[src/rtl/hex_counter_pkg.sv]
// Shared widths, limits and debounce state encoding for the hex counter.
package hex_counter_pkg;

  localparam int              CNT_W   = 4;
  localparam logic [CNT_W-1:0] CNT_MAX = 4'hF;

  typedef enum logic [1:0] {
    RELEASED     = 2'd0,
    PRESS_WAIT   = 2'd1,
    PRESSED      = 2'd2,
    RELEASE_WAIT = 2'd3
  } db_state_e;

endpackage

[src/rtl/hex_counter_key_debounce.sv]
// Pushbutton conditioner: 2-flop synchronizer, stability FSM, one press pulse.
//
// state        | meaning
// RELEASED     | key idle (high), waiting for a low sample
// PRESS_WAIT   | key low, counting consecutive low samples
// PRESSED      | press accepted, waiting for a high sample
// RELEASE_WAIT | key high, counting consecutive high samples
module key_debounce
  import hex_counter_pkg::*;
#(
  parameter int DEBOUNCE_CYCLES = 500000
) (
  input  logic clk,
  input  logic reset_n,
  input  logic key_n,
  output logic press
);

  localparam int                STAB_W    = $clog2(DEBOUNCE_CYCLES + 1);
  // The sample that enters a WAIT state is not counted, so the counter
  // reaching DEBOUNCE_CYCLES-1 on a matching sample completes the window.
  localparam logic [STAB_W-1:0] STAB_LAST = STAB_W'(DEBOUNCE_CYCLES - 1);

  logic              sync1_q, sync2_q;
  db_state_e         state_q, state_d;
  logic [STAB_W-1:0] stab_q, stab_d;

  // Synchronizer, FSM state and stability counter registers.
  always_ff @(posedge clk) begin
    if (!reset_n) begin
      sync1_q <= 1'b1;
      sync2_q <= 1'b1;
      state_q <= RELEASED;
      stab_q  <= '0;
    end else begin
      sync1_q <= key_n;
      sync2_q <= sync1_q;
      state_q <= state_d;
      stab_q  <= stab_d;
    end
  end

  // Next state, counter and press pulse; counter clears on every transition.
  always_comb begin
    state_d = state_q;
    stab_d  = '0;
    press   = 1'b0;
    case (state_q)
      RELEASED: begin
        if (!sync2_q) state_d = PRESS_WAIT;
      end
      PRESS_WAIT: begin
        if (sync2_q) begin
          state_d = RELEASED;
        end else if (stab_q == STAB_LAST) begin
          state_d = PRESSED;
          press   = 1'b1;
        end else begin
          stab_d = stab_q + STAB_W'(1);
        end
      end
      PRESSED: begin
        if (sync2_q) state_d = RELEASE_WAIT;
      end
      RELEASE_WAIT: begin
        if (!sync2_q) begin
          state_d = PRESSED;
        end else if (stab_q == STAB_LAST) begin
          state_d = RELEASED;
        end else begin
          stab_d = stab_q + STAB_W'(1);
        end
      end
      default: state_d = RELEASED;
    endcase
  end

endmodule

[src/rtl/hex_counter.sv]
// Up/down 4-bit counter driven by two debounced pushbuttons, with clear,
// wrap/saturate mode and a one-cycle change strobe.
module hex_counter
  import hex_counter_pkg::*;
#(
  parameter int DEBOUNCE_CYCLES = 500000
) (
  input  logic             clk,
  input  logic             reset_n,
  input  logic             key_up_n,
  input  logic             key_down_n,
  input  logic             clr,
  input  logic             sat,
  output logic [CNT_W-1:0] count,
  output logic             changed
);

  logic             up_press, down_press;
  logic [CNT_W-1:0] count_q, count_d;
  logic             changed_q;

  key_debounce #(.DEBOUNCE_CYCLES(DEBOUNCE_CYCLES)) u_db_up (
    .clk     (clk),
    .reset_n (reset_n),
    .key_n   (key_up_n),
    .press   (up_press)
  );

  key_debounce #(.DEBOUNCE_CYCLES(DEBOUNCE_CYCLES)) u_db_down (
    .clk     (clk),
    .reset_n (reset_n),
    .key_n   (key_down_n),
    .press   (down_press)
  );

  // Next count: clear wins, simultaneous presses cancel, then up, then down.
  always_comb begin
    count_d = count_q;
    if (clr) begin
      count_d = '0;
    end else if (up_press && down_press) begin
      count_d = count_q;
    end else if (up_press) begin
      if (count_q == CNT_MAX) count_d = sat ? count_q : '0;
      else                    count_d = count_q + CNT_W'(1);
    end else if (down_press) begin
      if (count_q == '0) count_d = sat ? count_q : CNT_MAX;
      else               count_d = count_q - CNT_W'(1);
    end
  end

  // Count register and change strobe (high only when the value really moved).
  always_ff @(posedge clk) begin
    if (!reset_n) begin
      count_q   <= '0;
      changed_q <= 1'b0;
    end else begin
      count_q   <= count_d;
      changed_q <= (count_d != count_q);
    end
  end

  assign count   = count_q;
  assign changed = changed_q;

endmodule

[config.mk]
export PLATFORM = ihp-sg13g2
export DESIGN_NAME = hex_counter
export DESIGN_NICKNAME = d
export VERILOG_FILES = /design/src/rtl/hex_counter_pkg.sv /design/src/rtl/hex_counter_key_debounce.sv /design/src/rtl/hex_counter.sv
export SDC_FILE = /design/constraint.sdc
export NUM_CORES = 1
export LEC_CHECK = 0
export ABC_AREA = 0
export BUFFER_PORTS_ARGS = -buffer_cell sg13g2_buf_2
export CAP_MARGIN = 25
export CORE_ASPECT_RATIO = 1.2
export CORE_MARGIN = 20
export CORE_UTILIZATION = 55
export CTS_CLUSTER_DIAMETER = 40
export DETAILED_ROUTE_END_ITERATION = 8
export PLACE_DENSITY = 0.77
export RECOVER_POWER = 100
export SLEW_MARGIN = 20
export SYNTH_ARGS = -nofsm -noshare
export SYNTH_HDL_FRONTEND = slang
export SYNTH_SLANG_ARGS = --single-unit
[constraint.sdc]
create_clock -name clk -period 1.8 [get_ports clk]
set_clock_uncertainty 0.05 [all_clocks]
set_input_delay 0.36 -clock clk [delete_from_list [all_inputs] [get_ports clk]]
set_output_delay 0.36 -clock clk [all_outputs]
set_load 0.03 [all_outputs]
==> results of run 1 <==
[per-layer routing]
layer / GRT usage / vias up / routed length, µm
Metal1: - / 1110 / -
Metal2: 0.154 / 836 / 4000
Metal3: 0.0816 / 27 / 2790
Metal4: 0.000268 / 0 / 227
Metal5: 0 / - / 0
[final cells by class]
cell class / count / area [µm²]
repair buffers: 22 / 169
multi-input cells: 221 / 2260
tie cells: 51 / 370
inverters: 12 / 68.9
clock inverters: 5 / 27.2
fillers: 452 / 2920
flip-flops and latches: 51 / 2500
clock buffers: 9 / 131
[worst reg2reg max path: stages, from the launching register on]
cell and delay (ns):
dfrbpq_1 0.24, nor4_2 0.16, nand4_1 0.26, nor4_2 0.18, buf_2 0.15, and2_1 0.17
a21o_1 0.13, a22oi_1 0.06, a21oi_1 0.09, nand3b_1 0.08
[metrics by stage]
step | cells | cell area, µm² | utilization | hold WS [ns] | worst slack, ns
2_1_floorplan | 344 | 5300 | - | 0.203 | 0.270
3_3_place_gp | 353 | 5330 | 0.631 | 0.205 | 0.148
3_5_place_dp | 353 | 5330 | 0.631 | 0.213 | 0.102
4_1_cts | 367 | 5480 | 0.650 | 0.227 | 0.0763
5_1_grt | 371 | 5530 | 0.654 | 0.223 | -0.00116
6_report | 371 | 5530 | 0.654 | 0.223 | 0.108
[power by group through the flow]
stage	Combinational [W]	Sequential [W]	Clock [W]
final	0.0000376	0.00153	0.000435
after global routing	0.0000432	0.00152	0.000490
after CTS	0.0000362	0.00153	0.000453
after detailed placement	0.0000360	0.00155	0
after global placement	0.0000353	0.00155	0
after floorplan	0.0000268	0.00155	0
[state kept, by name, summed over array words and instances, names as in the netlist]
name and flops:
u_db_up.stab_q 19, u_db_up.state_q 2, u_db_down.sync2_q 1, u_db_up.sync1_q 1
count 4, u_db_down.stab_q 19, u_db_down.state_q 2, u_db_down.sync1_q 1
u_db_up.sync2_q 1, changed 1
[synthesized netlist by cell type (5+ instances only)]
library cell	count	area share
o21ai_1	10	0.018
nand2_1	24	0.035
buf_1	5	0.0074
xor2_1	21	0.062
a21oi_1	9	0.017
nand3_1	10	0.018
inv_1	10	0.011
nand2b_1	11	0.020
nor2_1	59	0.087
and2_1	12	0.022
dfrbpq_1	51	0.51
nand4_1	10	0.022
xnor2_1	17	0.050
[worst max-delay path by stage]
stage	start	endpoint	slack [ns]	cells past startpoint
after global routing	u_db_down.stab_q[9]	changed	-0.001	10
final	u_db_down.stab_q[9]	changed	0.11	9
after CTS	u_db_down.stab_q[0]	u_db_down.stab_q[18]	0.08	7
after floorplan	u_db_up.stab_q[0]	changed	0.27	11
after global placement	u_db_down.stab_q[9]	changed	0.15	8
after detailed placement	u_db_down.stab_q[0]	u_db_down.stab_q[18]	0.10	7
[timing repair]
item	in CTS	in global routing
resized for setup	0	3
setup endpoints to repair	0	5
setup buffers	0	4
[cell usage in the layout (no fill, tap or decap), types with 4 or more instances in the layout]
master,instances
a21oi_1,9
and2_1,12
buf_1,17
buf_2,5
buf_4,9
dfrbpq_1,51
inv_1,15
nand2_1,24
nand2b_1,11
nand3_1,10
nand4_1,10
nor2_1,59
nor4_2,5
o21ai_1,10
or2_1,4
tiehi,51
xnor2_1,17
xor2_1,21
[kinds of logic after synthesis]
logic type             share of synthesized area
buffers and inverters                     0.0386
AO/OA/AOI/OAI                             0.0529
XOR/XNOR                                   0.112
multiplexers                             0.00772
other                                    0.00147
flip-flops                                 0.506
AND/OR/NAND/NOR                            0.282
==> impl_metrics.ini, run 1 <==
[critical_path]
path_class = reg -> reg
end_kind = register
r2r_end = changed
rr_startpoint = u_db_down.stab_q[9]
crit_family = simple AND/OR/NAND/NOR gates
worstPathMaxFanout = 8
cp_data_required_time_ns = 1.86
critPathBufInv = 1
worst-r2r-cell-count = 9
max_stage_delay_ns = 0.26
crit_path_start_kind = register
rrSetupSlack_ns = 0.11
cp_cell_sequence = nor4_2, nand4_1, nor4_2, buf_2, and2_1, a21o_1, a22oi_1, a21oi_1, nand3b_1
critPathSlowestCell = nand4_1
crit_top_cell = nor4_2
worst_ep_arrival_time_ns = 1.75

[hold_path]
holdCritPathClass = reg -> reg
hp-start = u_db_up.sync1_q
min_path_cells = 1
holdPathEnd = u_db_up.sync2_q

[floorplanning]
die_w_um = 126
tap_cells = 0
die-area_um2 = 18200
fp.dieH_um = 144
io_pins = 11
row_count = 26
initial_utilization = 0.585
core_area_um2 = 8440

[placed_design]
routabilityCongestion = 0.491
portBuffers = 10
dp_hpwl_um = 5340

[clock_tree]
cts_tree = done
clk_path_buf_depth = 2
root_buffer = buf_4
cts-htree-levels = 3
cts.clk_slew.worst_paths_ns = 0.05
cts.sinks = 51
clock_latency_ns = 0.23
cts_inserted_buffers = 9
postCtsHoldBufs = 0

[yosys]
avgSynthCellArea_um2 = 16.8
ys_warn_count = 1
synth_cells = 294
ys_ff_latch = 51
yosysSeqAreaShare = 0.506
syn_area_um2 = 4940
synthFlopType = dfrbpq_1
synth_cell_types = 36

[timing]
slew-limit-headroom = 0.898
max_freq_mhz = 591
setup_viol = 0
fin_setup_tns_ns = 0
hold_violations = 0
drv_slew = 0
tightest_slew_ns = 0.256
drv_fanout = 0
fin_crit_sh = 0.940
finalCriticalPeriod_ns = 1.69

[power_and_ir_drop]
p_leak_nw = 196
p_seq_frac = 0.764
p_int_w = 0.00173
power_frac_comb = 0.019
swShare = 0.136
p_sw_w = 0.000271
total_power_w = 0.00200
powerDensity_nw_per_um2 = 362
p_clk_frac = 0.218
vdd_drop_max_mv = 2.45

[route]
drt_iter0_drc = 108
first_pass_iters = 4
num_vias = 1973
routed_via_density = 5.32
drt.antenna.violating_nets = 0
drt-wirelength-per-cell_um = 18.9
remaining_drc_errors = 0
drt_wl_total_um = 7010

[grt]
grt_first_pass_wirelength_um = 11500
grt_start_max_net_pins = 9
overflow = 0
gr-usage-all-layers = 0.0564
antenna_found_initial = 0
grt_pass1_vias = 2023

[layout]
nNetsFinal = 374
drive_gt1_frac = 0.0728
synthToLayoutAreaGrowth_pct = 11.9
insertedDiodeCount = 0

[outcome]
status = finished clean

[job]
cap_viol_max_count = 0
No activity file was read; power rests on OpenSTA's default activity.
==> run 2, diff against run 1 <==
- ABC_AREA: 0 -> 1
- BUFFER_PORTS_ARGS: -buffer_cell sg13g2_buf_2 -> -buffer_cell sg13g2_buf_4
- clock period: 1.8 -> 2 ns (I/O delays scaled with it)
==> run 2 against run 1 <==
First-iteration DRC count up 19%. Hold slack worse by 0.010 ns. Via count up 17%. Global-route usage about the same. Largest power group unchanged. Count of clock-buffer cells in the layout unchanged. Critical path type unchanged. Die area up 1.5%. Cell area up 3.2%. Routed wire length down 0.13%. Sequential power down 10%.
==> impl_metrics.ini, run 2 <==
[power_and_ir_drop]
vdd_drop_max_mv = 3.35
powerDensity_nw_per_um2 = 316
p_leak_nw = 213

[layout]
final_core_util = 0.643
synthToLayoutAreaGrowth_pct = 13.1
layout_commonest_cell = nor2_1
fill_cells = 484
insertedDiodeCount = 0
nNetsFinal = 446
drive_gt1_frac = 0.0835
mostFrequentLayoutCells = 74 x nor2_1, 56 x inv_1, 56 x nand2_1, 51 x dfrbpq_1, 51 x tiehi

[floorplanning]
fp.dieH_um = 145
row_count = 27
tap_cells = 0
die_w_um = 127
die-area_um2 = 18500
initial_utilization = 0.569
core_area_um2 = 8870
io_pins = 11

[grt]
overflow = 0
grt_first_pass_wirelength_um = 12300
grt_pass1_vias = 2303
antenna_found_initial = 0
gr-usage-all-layers = 0.0565
grt_start_max_net_pins = 9

[critical_path]
worst_ep_arrival_time_ns = 1.82
worstPathMaxFanout = 4
cp_data_required_time_ns = 2.06
end_kind = register
path_class = reg -> reg
crit_path_start_kind = register
cp_cell_sequence = nand2_2, nor2b_2, nand3_1, inv_2, nand2_2, nor2b_2, inv_2, nor3_2, nand2_2, nor3_2, nand2_2, nor3_2, nand2_2, inv_4, nand2_2, a21oi_1
crit_top_cell = nand2_2
critPathBufInv = 3
max_stage_delay_ns = 0.21
critPathSlowestCell = dfrbpq_1
crit_family = simple AND/OR/NAND/NOR gates

[timing]
tightest_slew_ns = 0.314
hold_violations = 0
drv_fanout = 0
max_freq_mhz = 567
finalCriticalPeriod_ns = 1.76
slew-limit-headroom = 0.875
rsz0062_at_grt = false
fin_setup_tns_ns = 0
fin_crit_sh = 0.881
setup_viol = 0
drv_slew = 0

[route]
remaining_drc_errors = 0
drt_iter0_drc = 128
drt_wl_total_um = 7000
wl_metal4_um = 202
first_pass_iters = 4
wl_metal2_um = 4000
routed_via_density = 5.20
num_vias = 2302
metal3_length_um = 2800
drt-wirelength-per-cell_um = 15.8
drt.antenna.violating_nets = 0

[clock_tree]
cts.sinks = 51
cts.clk_slew.worst_paths_ns = 0.05
postCtsHoldBufs = 0
clock_latency_ns = 0.24
cts_inserted_buffers = 9
cts-htree-levels = 3
cts_setup_buffers = 0
cts.repair.resized = 0
clk_path_buf_depth = 2
root_buffer = buf_4
cts_tree = done

[yosys]
yosysTopAreaCell = dfrbpq_1
synth_comb_area_leader = simple AND/OR/NAND/NOR gates
yosysSeqAreaShare = 0.496
synth_cell_types = 25
ys_warn_count = 1
synth_compound_gate_area_share = 0.0198
synth_area_leaders = dfrbpq_1 50%, nor2_1 11%, nor3_1 8.1%, nand2_1 8.1%, inv_1 5.5%
synth-xor-area-share = 0.0144
synth_cells = 364
syn_area_um2 = 5040
synth.top_cell.area_share = 0.496
synthFlopType = dfrbpq_1
yosys-top-cells-count = 74 x nor2_1, 56 x nand2_1, 51 x dfrbpq_1, 51 x inv_1, 45 x nor3_1
yosys.area_share.simple = 0.404
ys_ff_latch = 51
avgSynthCellArea_um2 = 13.9
synth.most_common_cell = nor2_1
synthMuxAreaShare = 0

[placed_design]
dp_hpwl_um = 5500
portBuffers = 10
routabilityCongestion = 0.481

[outcome]
status = finished clean

[hold_path]
holdCritPathClass = reg -> reg

[job]
cap_viol_max_count = 0
run 2: cell types whose count changed after synthesis, moves of 10 or more:
cell	before	now
nand2_2	0	11
inv_1	10	51
nor3_1	2	45
xor2_1	21	2
nand2_1	24	56
and2_1	12	2
nor2_1	59	74
nand3_1	10	22
xnor2_1	17	3
run 2: worst paths after layout:
kind / start / endpoint / slack [ns] / depth (start not counted)
worst max-delay path: u_db_down.stab_q[0] / u_db_down.stab_q[17] / 0.24 / 16
worst min-delay path: u_db_down.sync1_q / u_db_down.sync2_q / 0.21 / 1
worst max register to register: u_db_down.stab_q[0] / u_db_down.stab_q[17] / 0.24 / 16
worst min register to register: u_db_down.sync1_q / u_db_down.sync2_q / 0.21 / 1
run 2: cell families (layout without fill, tap and decap cells):
family | count (synthesis) | count (layout)
other cells | 1 | 51
simple gates | 239 | 239
xor+xnor | 5 | 5
flops | 51 | 51
buf+inv | 57 | 86
compound gates | 11 | 11
run 2: power by group:
group | internal, W | switching [W]
clock | 0.000174 | 0.000225
sequential | 0.00137 | 0.00000153
combinational | 0.00000833 | 0.0000194
run 2: metrics by stage:
step           hold slack, ns  instance area, µm²  setup WS, ns  cells  total power [W]
6_report                0.213                5700         0.238    443          0.00180
5_1_grt                 0.219                5700       0.00792    443          0.00186
4_1_cts                 0.215                5740        0.0973    442          0.00181
3_5_place_dp            0.213                5580         0.118    428          0.00142
3_3_place_gp            0.209                5580         0.173    428          0.00142
2_1_floorplan           0.202                5410         0.392    414          0.00141
run 2: worst register-to-register path: cells and delay by family (launching register included):
family / cells / stage delay (ns)
AOI/OAI and AO/OA: 1 / 0.08
buffers and inverters: 3 / 0.18
DFF: 1 / 0.21
and+or+nand+nor: 12 / 1.14
run 2: routing by layer:
metal	global-route usage	share of wire	up-vias
Metal4	0	0.029	2
Metal2	0.152	0.57	962
Metal1	-	-	1293
Metal5	0	0.0010	-
Metal3	0.0817	0.40	45
run 2: area by class of cell:
class | instances | area, µm² | share of cell area
Multi-Input combinational cell | 255 | 2210 | 0.388
Inverter | 54 | 303 | 0.0532
Clock buffer | 9 | 131 | 0.0229
Sequential cell | 51 | 2500 | 0.438
Clock inverter | 5 | 27.2 | 0.00477
Timing Repair Buffer | 18 | 160 | 0.0280
Tie cell | 51 | 370 | 0.0649
==> run 3, diff against run 2 <==
- ABC_AREA: 1 -> unset
==> run 3 against run 2 <==
Die area shrank 1.5%. Clock power down 2%. First-iteration DRC count decreased by 2.3%. Critical path depth is 8 lower. Sequential power hardly changed. Cell area fell by 4.2%. Via count down 13%. Final cell count shrank 18%. Register-to-register slack got worse by 0.03 ns. Count of clock-buffer cells in the layout did not move. Global-route usage down 0.20 points. Largest cell class unchanged.
==> impl_metrics.ini, run 3 (same netlist as run 1, synthesis figures left out) <==
[outcome]
status = finished clean

[route]
remaining_drc_errors = 0
first_pass_iters = 4
routed_via_density = 5.50
drt-wirelength-per-cell_um = 17.8
drt_iter0_drc = 125
drt.antenna.violating_nets = 0
drt_wl_total_um = 6480
num_vias = 2001

[floorplanning]
fp.dieH_um = 144
row_count = 26
io_pins = 11
die-area_um2 = 18200
die_w_um = 126
core_area_um2 = 8440
initial_utilization = 0.585
tap_cells = 0

[critical_path]
crit_family = simple AND/OR/NAND/NOR gates
max_stage_delay_ns = 0.37
cp-endpoint = changed
r2r_end = changed
cp-startpoint = u_db_down.stab_q[0]
critPathBufInv = 0
end_kind = register
rrSetupSlack_ns = 0.21
worst-r2r-cell-count = 8
rr_startpoint = u_db_down.stab_q[0]
worstPathMaxFanout = 8
crit_top_cell = or3_1
worst_ep_arrival_time_ns = 1.85
cp_cell_sequence = and4_1, nand2_1, nor4_2, or3_1, nor3_2, or3_1, a22oi_1, nand3b_1
cp.depth = 8
crit_path_start_kind = register
critPathSlowestCell = nor4_2
cp_data_required_time_ns = 2.06
path_class = reg -> reg

[clock_tree]
cts-htree-levels = 3
cts_inserted_buffers = 9
cts.repair.resized = 0
cts.clk_slew.worst_paths_ns = 0.04
root_buffer = buf_4
clk_path_buf_depth = 2
cts.sinks = 51
cts_setup_buffers = 0
cts_tree = done
postCtsHoldBufs = 0
clock_latency_ns = 0.24

[layout]
synthToLayoutAreaGrowth_pct = 10.6
nNetsFinal = 367
layout_commonest_cell = nor2_1
insertedDiodeCount = 0
drive_gt1_frac = 0.0604
mostFrequentLayoutCells = 59 x nor2_1, 51 x dfrbpq_1, 51 x tiehi, 24 x nand2_1, 21 x xor2_1
final_core_util = 0.647
fill_cells = 436

[timing]
max_freq_mhz = 557
fin_setup_tns_ns = 0
drv_slew = 0
holdWs_ns = 0.217
fin_crit_sh = 0.897
finalCriticalPeriod_ns = 1.79
slew-limit-headroom = 0.851
setup_ws_ns = 0.205
tightest_slew_ns = 0.373
rsz0062_at_grt = false
hold_violations = 0
setup_viol = 0
drv_fanout = 0

[grt]
gr-usage-all-layers = 0.0545
grt_pass1_vias = 1980
antenna_found_initial = 0
overflow = 0
grt_first_pass_wirelength_um = 11000
grt_start_max_net_pins = 9

[job]
cap_viol_max_count = 0

[power_and_ir_drop]
vdd_drop_max_mv = 2.48
swShare = 0.135
p_seq_frac = 0.763
power_frac_comb = 0.019
total_power_w = 0.00180
p_leak_nw = 203
p_sw_w = 0.000243
p_int_w = 0.00156
powerDensity_nw_per_um2 = 330
p_clk_frac = 0.217

[placed_design]
dp_hpwl_um = 4880
portBuffers = 10
routabilityCongestion = 0.498
place_ws_ns = 0.228

[hold_path]
holdCritPathClass = reg -> reg
hp-start = u_db_up.sync1_q
-- run 3: cell count changes in the layout (fill, tap and decap cells not counted), sizes merged, moves of 12 or more --
| cell | delta |
|---|---|
| nor3 | -46 |
| nand2 | -43 |
| inv | -42 |
| xor2 | +19 |
| nor2 | -15 |
| xnor2 | +14 |
| nand3 | -12 |
-- run 3: final cells by class --
class	count	area [µm²]	share of cell area
clock inverters	5	27.2	0.00499
tie cells	51	370	0.0678
inverters	12	68.9	0.0126
flip-flops and latches	51	2500	0.458
repair buffers	15	138	0.0253
multi-input cells	221	2230	0.408
clock buffers	9	131	0.0239
-- run 3: worst min path at each step --
stage / slack (ns) / end / cells past startpoint
finish: 0.22 / u_db_up.sync2_q / 1
CTS: 0.22 / u_db_up.sync2_q / 1
global route: 0.23 / u_db_up.sync2_q / 1
global placement: 0.20 / u_db_down.sync2_q / 1
detailed placement: 0.20 / u_db_up.sync2_q / 1
floorplan: 0.20 / u_db_down.sync2_q / 1
-- run 3: routing by layer --
layer / track usage / routed length, µm
Metal5: 0 / 0
Metal2: 0.145 / 3440
Metal4: 0 / 237
Metal3: 0.0820 / 2800
-- run 3: power by group through the flow --
stage	clock (W)	sequential (W)	combinational, W
detailed placement	0	0.00139	0.0000345
finish	0.000391	0.00137	0.0000345
global placement	0	0.00139	0.0000342
CTS	0.000407	0.00137	0.0000345
global route	0.000441	0.00137	0.0000398
floorplan	0	0.00139	0.0000242
-- run 3: worst reg2reg max path: stages (launching register included) --
cell and delay (ns):
dfrbpq_1 0.23, and4_1 0.22, nand2_1 0.16, nor4_2 0.37
or3_1 0.26, nor3_2 0.07, or3_1 0.14, a22oi_1 0.08
nand3b_1 0.09
-- run 3: stage by stage --
stage,cell area (µm²),instances
floorplan,5300,344
global placement,5360,350
detailed placement,5360,350
CTS,5520,364
global route,5460,364
finish,5460,364
